File: src/rtl/param_stream_tx.sv
// rtl/param_stream_tx.sv - framed byte-stream transmitter for the parameter pin protocol; optional checksum byte under PARAM_TX_CSUM_EN
module param_stream_tx #(
   parameter int unsigned GAP_CYCLES   = 1,
   parameter int unsigned BUSY_TIMEOUT = 255
) (
   input  logic        clk,
   input  logic        rst_n,
   input  logic        start,
   input  logic [31:0] a0,
   input  logic [31:0] a1,
   input  logic        core_busy,
   output logic [7:0]  data_pins,
   output logic [7:0]  ctrl_pins,
   output logic        busy,
   output logic        done,
   output logic        timeout
);

   typedef enum logic [2:0] {
      S_IDLE,
      S_WAIT_RDY,
      S_SEND,
      S_GAP,
      S_FINISH
   } state_t;

`ifdef PARAM_TX_CSUM_EN
   localparam logic [3:0] LAST_IDX = 4'd8;
`else
   localparam logic [3:0] LAST_IDX = 4'd7;
`endif
   localparam logic [3:0]  GAP_LAST  = (GAP_CYCLES == 0) ? 4'd0 : 4'(GAP_CYCLES - 1);
   localparam logic [15:0] WAIT_LAST = 16'(BUSY_TIMEOUT - 1);

   state_t      state_q, state_d;
   logic [63:0] shadow_q, shadow_d;
   logic [3:0]  idx_q, idx_d;
   logic [3:0]  gap_cnt_q, gap_cnt_d;
   logic [15:0] wait_cnt_q, wait_cnt_d;
   logic [7:0]  data_q, data_d;
   logic [2:0]  ctrl_q, ctrl_d;
   logic        busy_q, busy_d;
   logic        done_q, done_d;
   logic        timeout_q, timeout_d;
   logic [7:0]  cur_byte;

`ifdef PARAM_TX_CSUM_EN
   logic [7:0] csum;

   // Checksum byte is the XOR of the eight shadowed data bytes.
   always_comb begin
      csum = 8'h00;
      for (int i = 0; i < 8; i++) begin
         csum = csum ^ shadow_q[i*8 +: 8];
      end
   end

   // Byte for the current index: little-endian a0 then a1, checksum in the final slot.
   always_comb begin
      cur_byte = shadow_q[{idx_q[2:0], 3'b000} +: 8];
      if (idx_q == LAST_IDX) begin
         cur_byte = csum;
      end
   end
`else
   // Byte for the current index: little-endian a0 then a1.
   always_comb begin
      cur_byte = shadow_q[{idx_q[2:0], 3'b000} +: 8];
   end
`endif

   // Next-state and next-output logic; outputs are registered, so pins follow the state by one cycle.
   always_comb begin
      state_d    = state_q;
      shadow_d   = shadow_q;
      idx_d      = idx_q;
      gap_cnt_d  = gap_cnt_q;
      wait_cnt_d = wait_cnt_q;
      data_d     = data_q;
      ctrl_d     = 3'b000;
      busy_d     = busy_q;
      done_d     = 1'b0;
      timeout_d  = 1'b0;
      unique case (state_q)
         S_IDLE: begin
            if (start) begin
               shadow_d   = {a1, a0};
               busy_d     = 1'b1;
               idx_d      = 4'd0;
               wait_cnt_d = 16'd0;
               state_d    = S_WAIT_RDY;
            end
         end
         S_WAIT_RDY: begin
            if (!core_busy) begin
               state_d = S_SEND;
            end else if (wait_cnt_q == WAIT_LAST) begin
               timeout_d = 1'b1;
               busy_d    = 1'b0;
               state_d   = S_IDLE;
            end else begin
               wait_cnt_d = wait_cnt_q + 16'd1;
            end
         end
         S_SEND: begin
            data_d    = cur_byte;
            ctrl_d    = {idx_q == LAST_IDX, idx_q == 4'd0, 1'b1};
            gap_cnt_d = 4'd0;
            if (idx_q == LAST_IDX) begin
               state_d = S_FINISH;
            end else if (GAP_CYCLES == 0) begin
               idx_d = idx_q + 4'd1;
            end else begin
               state_d = S_GAP;
            end
         end
         S_GAP: begin
            if (gap_cnt_q == GAP_LAST) begin
               idx_d   = idx_q + 4'd1;
               state_d = S_SEND;
            end else begin
               gap_cnt_d = gap_cnt_q + 4'd1;
            end
         end
         S_FINISH: begin
            done_d  = 1'b1;
            busy_d  = 1'b0;
            state_d = S_IDLE;
         end
         default: begin
            state_d = S_IDLE;
         end
      endcase
   end

   // State, shadow, counter and output registers.
   always_ff @(posedge clk or negedge rst_n) begin
      if (!rst_n) begin
         state_q    <= S_IDLE;
         shadow_q   <= 64'd0;
         idx_q      <= 4'd0;
         gap_cnt_q  <= 4'd0;
         wait_cnt_q <= 16'd0;
         data_q     <= 8'd0;
         ctrl_q     <= 3'd0;
         busy_q     <= 1'b0;
         done_q     <= 1'b0;
         timeout_q  <= 1'b0;
      end else begin
         state_q    <= state_d;
         shadow_q   <= shadow_d;
         idx_q      <= idx_d;
         gap_cnt_q  <= gap_cnt_d;
         wait_cnt_q <= wait_cnt_d;
         data_q     <= data_d;
         ctrl_q     <= ctrl_d;
         busy_q     <= busy_d;
         done_q     <= done_d;
         timeout_q  <= timeout_d;
      end
   end

   assign data_pins = data_q;
   assign ctrl_pins = {5'b00000, ctrl_q};
   assign busy      = busy_q;
   assign done      = done_q;
   assign timeout   = timeout_q;

endmodule

File: config.mk
export PLATFORM = ihp-sg13g2
export DESIGN_NAME = param_stream_tx
export DESIGN_NICKNAME = d
export VERILOG_FILES = /design/src/rtl/param_stream_tx.sv
export SDC_FILE = /design/constraint.sdc
export NUM_CORES = 1
export LEC_CHECK = 0
export ABC_AREA = 0
export BUFFER_PORTS_ARGS = -buffer_cell sg13g2_buf_2
export CAP_MARGIN = 10
export CORE_ASPECT_RATIO = 1.2
export CORE_UTILIZATION = 52
export DETAILED_ROUTE_END_ITERATION = 8
export PLACE_DENSITY = 0.76
export SLEW_MARGIN = 20
export SYNTH_ARGS = -nofsm -noshare
export SYNTH_HDL_FRONTEND = slang
export SYNTH_SLANG_ARGS = --single-unit
File: constraint.sdc
create_clock -name clk -period 1.63 [get_ports clk]
set_clock_uncertainty 0.15 [all_clocks]
set_input_delay 0.4075 -clock clk [delete_from_list [all_inputs] [get_ports clk]]
set_output_delay 0.4075 -clock clk [all_outputs]
set_load 0.005 [all_outputs]
==> metrics.md, run 1 <==
| Metric | Value |
|---|---|
| Status | `complete, but fails checks` |
| Failing checks | `max-fanout violations` |
| Critical path peak fanout | `8` |
| Initial Utilization | `0.5346` |
| #FFs+latches synth | `105` |
| Launching point of the worst reg2reg path | `state_q[0]` |
| Initial antenna violation count | `0` |
| Core ar. | `17580 sq um` |
| Final cell count without fillers | `536` |
| Cts repair resizes | `0` |
| Mean post-synth cell area | `22.92 sq um` |
| H-tree Lvls | `4` |
| PortBufs | `81` |
| Initial DRC count | `165` |
| Clock Tree Buf Depth | `2` |
| Max-slew headroom | `0.8765` |
| Largest net degree at the start of global routing | `17` |
| Clock share of power | `0.228` |
| Synth unique cells | `37` |
| Vias in the first global route | `3653` |
| TNS Setup | `0 ns` |
| Syn-to-layout area delta | `14.54%` |
| Worst-Skew Late Latency | `0.30 ns` |
| Total net switching power | `1.994 mW` |
| Hold_sp | `a0[8]` |
| Number of CTS-inserted buffers | `17` |
| CP Launch Type | `register` |
| Post-CTS setup buffer count | `0` |
| Die Wd | `157.7 um` |
| Routed via count | `3443` |
| N_taps | `0` |
| Final Util | `0.6123` |
| Fin. max-slew vios | `0` |
| First-pass GRT wire length | `24.69 mm` |
| Worst Setup Path Type | `register to register` |
| Fill cells | `845` |
| # IOs | `87` |
| Via density per instance | `6.424` |
| Share of cells above drive strength 1 | `0.2313` |
| ANT nets after route | `0` |
| Post-synthesis cell count | `410` |
| Total track usage | `0.07623` |
| # clock sinks | `105` |
| Placer Congestion | `0.5274` |
| FF-to-FF End | `idx_q[1]` |
| Final hold vios | `0` |
| Max-fanout violation count | `1` |
| Ant diodes | `0` |
| HPWL Detailed | `12.15 mm` |
| Dpl ws | `0.03843 ns` |
| Share of total power in combinational logic | `0.222` |
| CTS tree | `built` |
| Hold Path End | `shadow_q[8]` |
| Gr ovfl total | `0` |
| Root Driver | `buf_8` |
| VDD IR max | `26.98 mV` |
| Seq/Total Area, Yosys | `0.5473` |
| P_leak | `508.6 nW` |
| Cell Rows | `38` |
| Worst Path Arrival | `1.48 ns` |
| Clock Pin Slew Worst Setup and Hold Paths | `0.03 ns` |
| Critical path endpoint category | `register` |
| Placed instance count | `512` |
| Die area | `28750 sq um` |
| # nets final | `599` |
| Post-Route WL | `15.72 mm` |
| Final setup margin | `0.1762 ns` |
| DRC viols | `0` |
| Worst-case reg-to-reg path depth | `6` |
| Sequential power share | `0.550` |
| Routed WL per cell | `29.33 um` |
| Min Tclk post-route | `1.454 ns` |
| RSZ-0062 raised after global routing | `no` |
| Sw frac | `0.2066` |
| Worst reg2reg setup slack | `0.18 ns` |
| Final worst-path cycle share | `0.8919` |
| Cell-internal power | `7.659 mW` |
| P per Cell Area | `896.8 nW/um^2` |
| Final setup vio count | `0` |
| Required time of the critical path | `1.66 ns` |
| Fmax | `687.9 MHz` |
| # hold bufs at CTS | `0` |
| 1st-pass router iterations | `5` |
| Synthesized area | `9399 sq um` |
| Worst slew pin tran | `0.3097 ns` |
| Syn. warnings | `1` |
| Hold Worst Slack | `0.1473 ns` |
| Worst hold path depth | `2` |
| Ys flop type | `dfrbpq_1` |
| Die Y | `182.3 um` |
| Worst min path class | `input pin to register` |
| Max-cap viol count | `0` |
## metrics by stage
stage / cell area [sq um] / total power [mW]
2_1_floorplan: 9428 / 6.975
3_3_place_gp: 9977 / 7.404
3_5_place_dp: 9977 / 7.484
4_1_cts: 10760 / 9.708
5_1_grt: 10760 / 10.08
6_report: 10760 / 9.654
## cells in the mapped netlist (6+ instances only)
cell type  number  share of area
nand2_1        13          0.010
nor4_1          6         0.0069
mux2_1         64           0.12
and2_1          9         0.0087
nor2_1         18          0.014
buf_2           7         0.0068
o21ai_1        16          0.015
nand3_1         9         0.0087
buf_8          10          0.025
buf_1          16          0.012
dfrbpq_1      105           0.55
a21oi_1        30          0.029
nand2b_1        6         0.0058
mux4_1         16          0.065
inv_1          11         0.0064
nand4_1         8         0.0093
nor3_1          8         0.0077
nor2b_1         9         0.0087
## how the worst max path moves through the flow
stage | to | start | slack (ns)
detailed placement | shadow_q[34] | start | 0.04
CTS | shadow_q[51] | state_q[0] | 0.16
finish | idx_q[1] | state_q[0] | 0.18
global placement | shadow_q[33] | start | 0.06
global route | data_pins[3] | state_q[1] | 0.06
floorplan | wait_cnt_q[13] | start | 0.23
## logic make-up (layout without fill, tap and decap cells)
group / after synthesis / after routing / synth area share
AOI/OAI and AO/OA: 55 / 55 / 0.05655
buffers and inverters: 52 / 174 / 0.07934
xor gates and xnor gates: 4 / 4 / 0.006178
other: 1 / 5 / 0.0007722
DFF: 105 / 105 / 0.5473
and+or+nand+nor: 108 / 108 / 0.1108
muxes: 85 / 85 / 0.1990
## layer usage
layer / wire, um / track usage
Metal2: 8999 / 0.1991
Metal3: 6325 / 0.1122
Metal4: 396 / 0.001682
Metal5: 0 / 0
## placed cells by master (no fill, tap or decap), types with 5 or more instances in the layout
cell      synthesis  routed
inv_1            11      18
and2_1            9       9
nor4_1            6       6
mux4_1           16      16
a21oi_1          30      30
dfrbpq_1        105     105
nor2_1           18      18
nor3_1            8       8
buf_1            16      44
mux2_1           64      64
nand2b_1          6       6
and4_1            5       5
tielo             1       5
mux2_2            5       5
buf_16            5      16
buf_2             7      90
nand3_1           9       9
nor2b_1           9       9
o21ai_1          16      16
nand4_1           8       8
nand2_1          13      13
## state kept, by name, indices dropped and copies added, names as in the netlist
register,flops
data_pins,8
wait_cnt_q,16
idx_q,4
timeout,1
busy,1
ctrl_q,3
gap_cnt_q,4
shadow_q,64
state_q,3
done,1
## cell type report
| type | count | area, sq um | area share |
|---|---|---|---|
| Sequential cell | 105 | 5144 | 0.4778 |
| Multi-Input combinational cell | 252 | 3502 | 0.3253 |
| Timing Repair Buffer | 139 | 1236 | 0.1148 |
| Clock buffer | 17 | 749.3 | 0.06961 |
| Inverter | 11 | 59.88 | 0.005562 |
| Clock inverter | 7 | 38.10 | 0.003540 |
| Tie cell | 5 | 36.29 | 0.003371 |
## power groups by stage
stage	combinational (mW)	sequential (mW)	clock [mW]
finish	2.14	5.31	2.20
detailed placement	2.13	5.36	0
global route	2.34	5.41	2.32
floorplan	1.82	5.16	0
global placement	2.07	5.33	0
CTS	2.15	5.33	2.23
## critical path, cell delays in order, from the launching register on
cell	delay [ns]
dfrbpq_1	0.22
nor3_2	0.23
and2_2	0.26
buf_8	0.12
buf_1	0.13
o21ai_1	0.10
mux2_1	0.12
Power figures use the tool's default switching activity.
==> run 2, diff against run 1 <==
--- a/config.mk
+++ b/config.mk
@@ -8,6 +8,6 @@
 export ABC_AREA = 0
 export BUFFER_PORTS_ARGS = -buffer_cell sg13g2_buf_2
-export CAP_MARGIN = 10
 export CORE_ASPECT_RATIO = 1.2
+export CORE_MARGIN = 30
 export CORE_UTILIZATION = 52
 export DETAILED_ROUTE_END_ITERATION = 8
==> constraint.sdc (replaced) <==
create_clock -name clk -period 1.63 [get_ports clk]
set_clock_uncertainty 0.15 [all_clocks]
set_input_delay 0 -clock clk [delete_from_list [all_inputs] [get_ports clk]]
set_output_delay 0 -clock clk [all_outputs]
set_load 0.005 [all_outputs]
==> metrics.md, run 2 (synthesized netlist as in run 1, its figures left out) <==
| Metric | Value |
|---|---|
| Initial Utilization | `0.5346 (unchanged)` |
| 1st-pass router iterations | `4 (-1)` |
| Dpl ws | `0.2215 ns (+0.1830 ns)` |
| Most frequent cells in the layout | `dfrbpq_1, buf_2, dlygate4sd3_1` |
| Required time of the critical path | `1.65 ns (about the same)` |
| Final worst-path cycle share | `0.8796 (-0.01230)` |
| Max-fanout violation count | `1 (unchanged)` |
| Largest net degree at the start of global routing | `17 (unchanged)` |
| N_taps | `0 (unchanged)` |
| First-pass GRT wire length | `29.06 mm (+18%)` |
| Worst-case reg-to-reg path depth | `5 (-1)` |
| Worst Setup Path Type | `register to register` |
| Core ar. | `17580 sq um (unchanged)` |
| Critical path's largest stage delay | `0.31 ns (+0.05 ns)` |
| Placed Area | `9894 sq um (-0.84%)` |
| Routed via count | `3781 (+9.8%)` |
| FF-to-FF End | `wait_cnt_q[12]` |
| Cts repair resizes | `0 (unchanged)` |
| H-tree Lvls | `4 (unchanged)` |
| Worst hold path depth | `3 (+1)` |
| Gr ovfl total | `0 (unchanged)` |
| Max reg flops | `64 (unchanged)` |
| Routed WL per cell | `32.08 um (+9.4%)` |
| Critical path peak fanout | `7 (-1)` |
| Clock Pin Slew Worst Setup and Hold Paths | `0.03 ns (about the same)` |
| Vias in the first global route | `3984 (+9.1%)` |
| Cell Rows | `38 (unchanged)` |
| Final hold vios | `0 (unchanged)` |
| Ant diodes | `0 (unchanged)` |
| Worst path cell trace | `mux2_1 > nand4_1 > buf_1 > or3_1 > a21oi_1` |
| DRC viols | `0 (unchanged)` |
| Worst slew pin tran | `0.2997 ns (-0.009958 ns)` |
| Fill cells | `765 (-9.5%)` |
| Failing checks | `max-fanout violations` |
| CP Launch Type | `register` |
| Worst path buffer plus inverter count | `1 (-1)` |
| Clock Tree Buf Depth | `2 (unchanged)` |
| Syn-to-layout area delta | `25.29%` |
| Critical path endpoint category | `register` |
| Worst Path Arrival | `1.46 ns (-0.02 ns)` |
| Post-CTS setup buffer count | `0 (unchanged)` |
| HPWL Detailed | `13.41 mm (+10%)` |
| Worst-Skew Late Latency | `0.30 ns (about the same)` |
| # IOs | `87 (unchanged)` |
| Number of CTS-inserted buffers | `17 (unchanged)` |
| Final setup margin | `0.1963 ns (+0.02004 ns)` |
| ANT nets after route | `0 (unchanged)` |
| Post-Route WL | `19.21 mm (+22%)` |
| Max-cap viol count | `0 (unchanged)` |
| Commonest non-fill, non-tap cell in the layout | `dfrbpq_1` |
| # clock sinks | `105 (unchanged)` |
| Hold_sp | `a1[19]` |
| Max-slew headroom | `0.8805 (+0.003971)` |
| Die Wd | `182.7 um (+16%)` |
| Top delay family on crit path | `simple AND/OR/NAND/NOR gates` |
| CTS tree | `built` |
| P per Cell Area | `833.7 nW/um^2 (-7.0%)` |
| Total power | `9.817 mW (+1.7%)` |
| Biggest register | `shadow_q` |
| Slowest cell on crit path | `nand4_1` |
| Routed wl Metal3 | `7.200 mm (+14%)` |
| P_leak | `468.4 nW (-7.9%)` |
| Hold Path End | `shadow_q[51]` |
| Worst min path class | `input pin to register` |
| Status | `complete, but fails checks` |
| # nets final | `662 (+11%)` |
| Metal4 WL post-DR | `556 um (+40%)` |
| VDD IR max | `16.15 mV (-40%)` |
| Area taken by multi-input logic gates | `3502 sq um (unchanged)` |
| Placer Congestion | `0.5599 (+6.2%)` |
| Total track usage | `0.06946 (-0.006770)` |
| TNS Setup | `0 ns (unchanged)` |
| FF/Latch Area | `5144 sq um (unchanged)` |
| Initial antenna violation count | `0 (unchanged)` |
| Min Tclk post-route | `1.434 ns (-0.02004 ns)` |
| Final setup vio count | `0 (unchanged)` |
| PortBufs | `81 (unchanged)` |
| Via density per instance | `6.312 (-1.7%)` |
| RSZ-0062 raised after global routing | `no` |
| Die area | `37870 sq um (+32%)` |
| Root Driver | `buf_8` |
| Fmax | `697.5 MHz (+1.4%)` |
| Initial DRC count | `172 (+4.2%)` |
| Worst reg2reg setup slack | `0.20 ns (+0.02 ns)` |
| Die Y | `207.3 um (+14%)` |
| Fin. max-slew vios | `0 (unchanged)` |
| WL Metal2 | `11.46 mm (+27%)` |
| Launching point of the worst reg2reg path | `state_q[0]` |
| Hold Worst Slack | `0.1051 ns (-0.04225 ns)` |
| Share of cells above drive strength 1 | `0.1937 (-0.03769)` |
| Final Cell Area | `11780 sq um (+9.4%)` |
==> run 2: cell count changes in the layout (fill, tap and decap cells not counted) <==
| cell | previous run | this run |
|---|---|---|
| buf_4 | 2 | 0 |
| buf_1 | 44 | 48 |
| dlygate4sd3_1 | 0 | 67 |
| buf_8 | 4 | 2 |
| buf_2 | 90 | 86 |
==> run 2: report_power, final <==
part / internal [mW] / switching, mW
registers: 4.90 / 0.439
clock network: 1.48 / 0.730
logic: 1.35 / 0.917
total: 7.73 / 2.09
==> run 2: what timing repair did <==
item	in CTS	in global routing
hold buffers	67	0
hold endpoints to repair	89	0
endpoints found under the setup margin	0	0
==> run 2: worst max-delay path by stage <==
stage	slack (ns)	cells after the start	endpoint	start
after floorplan	0.44	6	shadow_q[30]	state_q[2]
after global placement	0.26	5	data_pins[4]	idx_q[2]
after detailed placement	0.22	5	wait_cnt_q[12]	state_q[0]
after CTS	0.21	5	wait_cnt_q[12]	state_q[0]
after global routing	0.12	5	data_pins[4]	idx_q[2]
final	0.20	5	wait_cnt_q[12]	state_q[0]
==> run 2: area by class of cell <==
type / count / area share
Tie cell: 5 / 0.003082
Inverter: 11 / 0.005085
Multi-Input combinational cell: 252 / 0.2974
Timing Repair Buffer: 202 / 0.1908
Clock buffer: 17 / 0.06364
Clock inverter: 7 / 0.003236
Sequential cell: 105 / 0.4368
==> run 2: per-stage QoR <==
stage / util / std cells
3_5_place_dp: 0.5627 / 508
6_report: 0.6698 / 599
4_1_cts: 0.6698 / 599
3_3_place_gp: 0.5627 / 508
2_1_floorplan: - / 414
5_1_grt: 0.6698 / 599
==> run 2: worst reg2reg max path, stage delays in order, from the launching register on <==
cell and delay (ns):
dfrbpq_1 0.22, mux2_1 0.24, nand4_1 0.31, buf_1 0.17
or3_1 0.15, a21oi_1 0.07
==> run 2: per-layer routing <==
metal | up-vias | GRT usage | share of wire
Metal1 | 1937 | - | -
Metal2 | 1765 | 0.1939 | 0.60
Metal3 | 79 | 0.09322 | 0.37
Metal4 | 0 | 0.003434 | 0.029
Metal5 | - | 0 | 0
==> run 3, diff against run 2 <==
--- a/config.mk
+++ b/config.mk
@@ -6,5 +6,5 @@
 export NUM_CORES = 1
 export LEC_CHECK = 0
-export ABC_AREA = 0
+export ABC_AREA = 1
 export BUFFER_PORTS_ARGS = -buffer_cell sg13g2_buf_2
 export CORE_ASPECT_RATIO = 1.2
--- a/constraint.sdc
+++ b/constraint.sdc
@@ -3,3 +3,3 @@
 set_input_delay 0 -clock clk [delete_from_list [all_inputs] [get_ports clk]]
 set_output_delay 0 -clock clk [all_outputs]
-set_load 0.005 [all_outputs]
+set_load 0.02 [all_outputs]
==> metrics.md, run 3 <==
| Metric | Value |
|---|---|
| Fmax | `655.4 MHz (-6.0%)` |
| Final worst-path cycle share | `0.9360 (+0.05641)` |
| Core ar. | `17370 sq um (-1.2%)` |
| First-pass GRT wire length | `29.46 mm (+1.4%)` |
| Initial DRC count | `204 (+19%)` |
| Vias in the first global route | `4456 (+12%)` |
| Final hold vios | `0 (unchanged)` |
| PortBufs | `81 (unchanged)` |
| Count leader, synth | `dfrbpq_1` |
| Syn-to-layout area delta | `30.72%` |
| Seq/Total Area, Yosys | `0.5596 (+0.01232)` |
| Placer Congestion | `0.5317 (-5.0%)` |
| Routed wl Metal3 | `7.776 mm (+8.0%)` |
| Final setup vio count | `0 (unchanged)` |
| P_leak | `441.6 nW (-5.7%)` |
| Top delay family on crit path | `simple AND/OR/NAND/NOR gates` |
| Worst min path class | `input pin to register` |
| RSZ-0062 raised after global routing | `no` |
| Clock share of power | `0.214 (-0.011)` |
| Max-cap viol count | `0 (unchanged)` |
| Biggest register | `shadow_q` |
| Final setup margin | `0.1043 ns (-0.09194 ns)` |
| Largest net degree at the start of global routing | `17 (unchanged)` |
| Most used cell, CP | `nand2_2` |
| N_taps | `0 (unchanged)` |
| Worst slew pin tran | `0.3956 ns (+0.09588 ns)` |
| Worst path buffer plus inverter count | `4 (+3)` |
| Routed WL per cell | `25.09 um (-22%)` |
| Worst Path Arrival | `1.54 ns (+0.08 ns)` |
| Placed instance count | `660 (+30%)` |
| Syn. warnings | `1 (unchanged)` |
| Die Wd | `181.4 um (-0.74%)` |
| P per Cell Area | `852.5 nW/um^2 (+2.3%)` |
| Slowest cell on crit path | `dfrbpq_1` |
| GR Util Metal3 | `0.1029 (+0.009721)` |
| DRC viols | `0 (unchanged)` |
| Final Cell Area | `12020 sq um (+2.0%)` |
| Die area | `37300 sq um (-1.5%)` |
| Cell Rows | `38 (unchanged)` |
| 1st-pass router iterations | `4 (unchanged)` |
| CTS tree | `built` |
| Via density per instance | `5.829 (-7.7%)` |
| Most frequent cells in the layout | `dfrbpq_1, buf_2, inv_1` |
| Gr ovfl total | `0 (unchanged)` |
| ANT nets after route | `0 (unchanged)` |
| Placed Area | `10080 sq um (+1.9%)` |
| Post-synthesis cell count | `542 (+32%)` |
| Ant diodes | `0 (unchanged)` |
| Synth top area share | `0.5596 (+0.01232)` |
| H-tree Lvls | `4 (unchanged)` |
| Mean post-synth cell area | `16.96 sq um (-26%)` |
| Clock Pin Slew Worst Setup and Hold Paths | `0.03 ns (about the same)` |
| VDD IR max | `21.18 mV (+31%)` |
| CP Launch Type | `register` |
| Fill cells | `755 (-1.3%)` |
| Share of cells above drive strength 1 | `0.1793 (-0.01437)` |
| Largest cells by area after synthesis | `dfrbpq_1, o21ai_1, mux2_1, nand2_1, a21oi_1` |
| Fin. max-slew vios | `0 (unchanged)` |
| Ys flop type | `dfrbpq_1` |
| HPWL Detailed | `14.01 mm (+4.5%)` |
| Critical path endpoint category | `register` |
| Most frequent cells after synthesis | `dfrbpq_1, o21ai_1, inv_1` |
| Metal2 Use GR | `0.1806 (-0.01329)` |
| Cell-internal power | `7.674 mW (-0.72%)` |
| Max-fanout violation count | `1 (unchanged)` |
| Post-Route WL | `18.90 mm (-1.7%)` |
| WL Metal2 | `10.28 mm (-10%)` |
| Die Y | `205.6 um (-0.79%)` |
| # clock sinks | `105 (unchanged)` |
| Final cell count without fillers | `753 (+26%)` |
| Worst-Skew Late Latency | `0.30 ns (about the same)` |
| Hold Worst Slack | `0.09624 ns (-0.008862 ns)` |
| Synthesized area | `9192 sq um (-2.2%)` |
| Sw frac | `0.2507 (+0.03820)` |
| Commonest non-fill, non-tap cell in the layout | `dfrbpq_1` |
| Routed via count | `4389 (+16%)` |
| Clock Tree Buf Depth | `2 (unchanged)` |
| # nets final | `816 (+23%)` |
| Leading area contributor after synthesis | `dfrbpq_1` |
| Number of CTS-inserted buffers | `17 (unchanged)` |
| GRT Metal4 Usage | `0.0009535 (-0.002481)` |
| Required time of the critical path | `1.65 ns (about the same)` |
| Dpl ws | `0.06314 ns (-0.1583 ns)` |
| Worst path cell trace | `inv_1 > nor2_1 > nand2_1 > nor2_2 > nand2_2 > nand2_2 > nand2_2 > nor2_2 > buf_8 > buf_4 > buf_2 > nand2_1 > o21ai_1` |
| Min Tclk post-route | `1.526 ns (+0.09194 ns)` |
| Total track usage | `0.06880 (-0.0006545)` |
| #FFs+latches synth | `105 (unchanged)` |
| Share of total power in combinational logic | `0.277 (+0.046)` |
| Synth unique cells | `30 (-19%)` |
| Max reg flops | `64 (unchanged)` |
| Failing checks | `max-fanout violations` |
| Worst Setup Path Type | `register to register` |
| Critical path peak fanout | `8 (+1)` |
| TNS Setup | `0 ns (unchanged)` |
| Initial antenna violation count | `0 (unchanged)` |
| Final Util | `0.6915 (+0.02176)` |
| Top Usage Layer GRT | `Metal2` |
| Max-slew headroom | `0.8422 (-0.03824)` |
| Status | `complete, but fails checks` |
| Root Driver | `buf_8` |
| Total power | `10.24 mW (+4.3%)` |
| Initial Utilization | `0.5290 (-0.005541)` |
| Critical path's largest stage delay | `0.20 ns (-0.11 ns)` |
| Total net switching power | `2.568 mW (+23%)` |
| Sequential power share | `0.509 (-0.035)` |
| Metal4 WL post-DR | `835 um (+50%)` |
| # IOs | `87 (unchanged)` |
run 3: timing repair:
action | in CTS | in global routing
resized for setup | 0 | 12
hold buffers | 67 | 0
endpoints found under the hold margin | 85 | 0
setup endpoints to repair | 0 | 28
setup buffers | 0 | 2
run 3: worst reg2reg max path, stage delays in order, from the launching register on:
cell,delay [ns]
dfrbpq_1,0.20
inv_1,0.06
nor2_1,0.07
nand2_1,0.08
nor2_2,0.08
nand2_2,0.07
nand2_2,0.06
nand2_2,0.06
nor2_2,0.10
buf_8,0.12
buf_4,0.10
buf_2,0.12
nand2_1,0.09
o21ai_1,0.05
run 3: power by group through the flow:
| stage | logic, mW | clock network, mW | registers, mW |
|---|---|---|---|
| 2_1_floorplan | 2.00 | 0 | 5.21 |
| 3_3_place_gp | 2.56 | 0 | 5.23 |
| 3_5_place_dp | 2.64 | 0 | 5.24 |
| 4_1_cts | 2.76 | 2.23 | 5.22 |
| 5_1_grt | 3.15 | 2.31 | 5.28 |
| 6_report | 2.84 | 2.19 | 5.21 |
run 3: kinds of logic after synthesis:
| family | Yosys count | share of synthesized area |
|---|---|---|
| flip-flops | 105 | 0.5596 |
| AO/OA/AOI/OAI | 130 | 0.1315 |
| XOR/XNOR | 1 | 0.001579 |
| buffers and inverters | 107 | 0.08903 |
| multiplexers | 34 | 0.06712 |
| AND/OR/NAND/NOR | 164 | 0.1504 |
| other | 1 | 0.0007896 |
run 3: final timing paths:
kind	startpoint	cells after the start	to	slack, ns
max in group asynchronous	rst_n	4	shadow_q[19]	0.64
min	a0[14]	4	shadow_q[14]	0.1
max reg2reg	wait_cnt_q[1]	13	shadow_q[8]	0.10
min in group asynchronous	rst_n	3	ctrl_q[2]	0.34
max	wait_cnt_q[1]	13	shadow_q[8]	0.10
min reg2reg	idx_q[3]	1	ctrl_q[1]	0.14
run 3: layer usage:
layer,part of all wire,up-vias
Metal3,0.41,150
Metal1,-,2279
Metal5,0,-
Metal2,0.54,1960
Metal4,0.044,0
run 3: area by class of cell:
cell class,instances,area [sq um],area share
sequential,105,5144,0.4281
multi-input combinational,329,3233,0.2691
timing repair buffer,213,2388,0.1987
clock buffer,17,749.3,0.06237
inverter,77,426.4,0.03549
clock inverter,7,38.10,0.003171
tie,5,36.29,0.003020
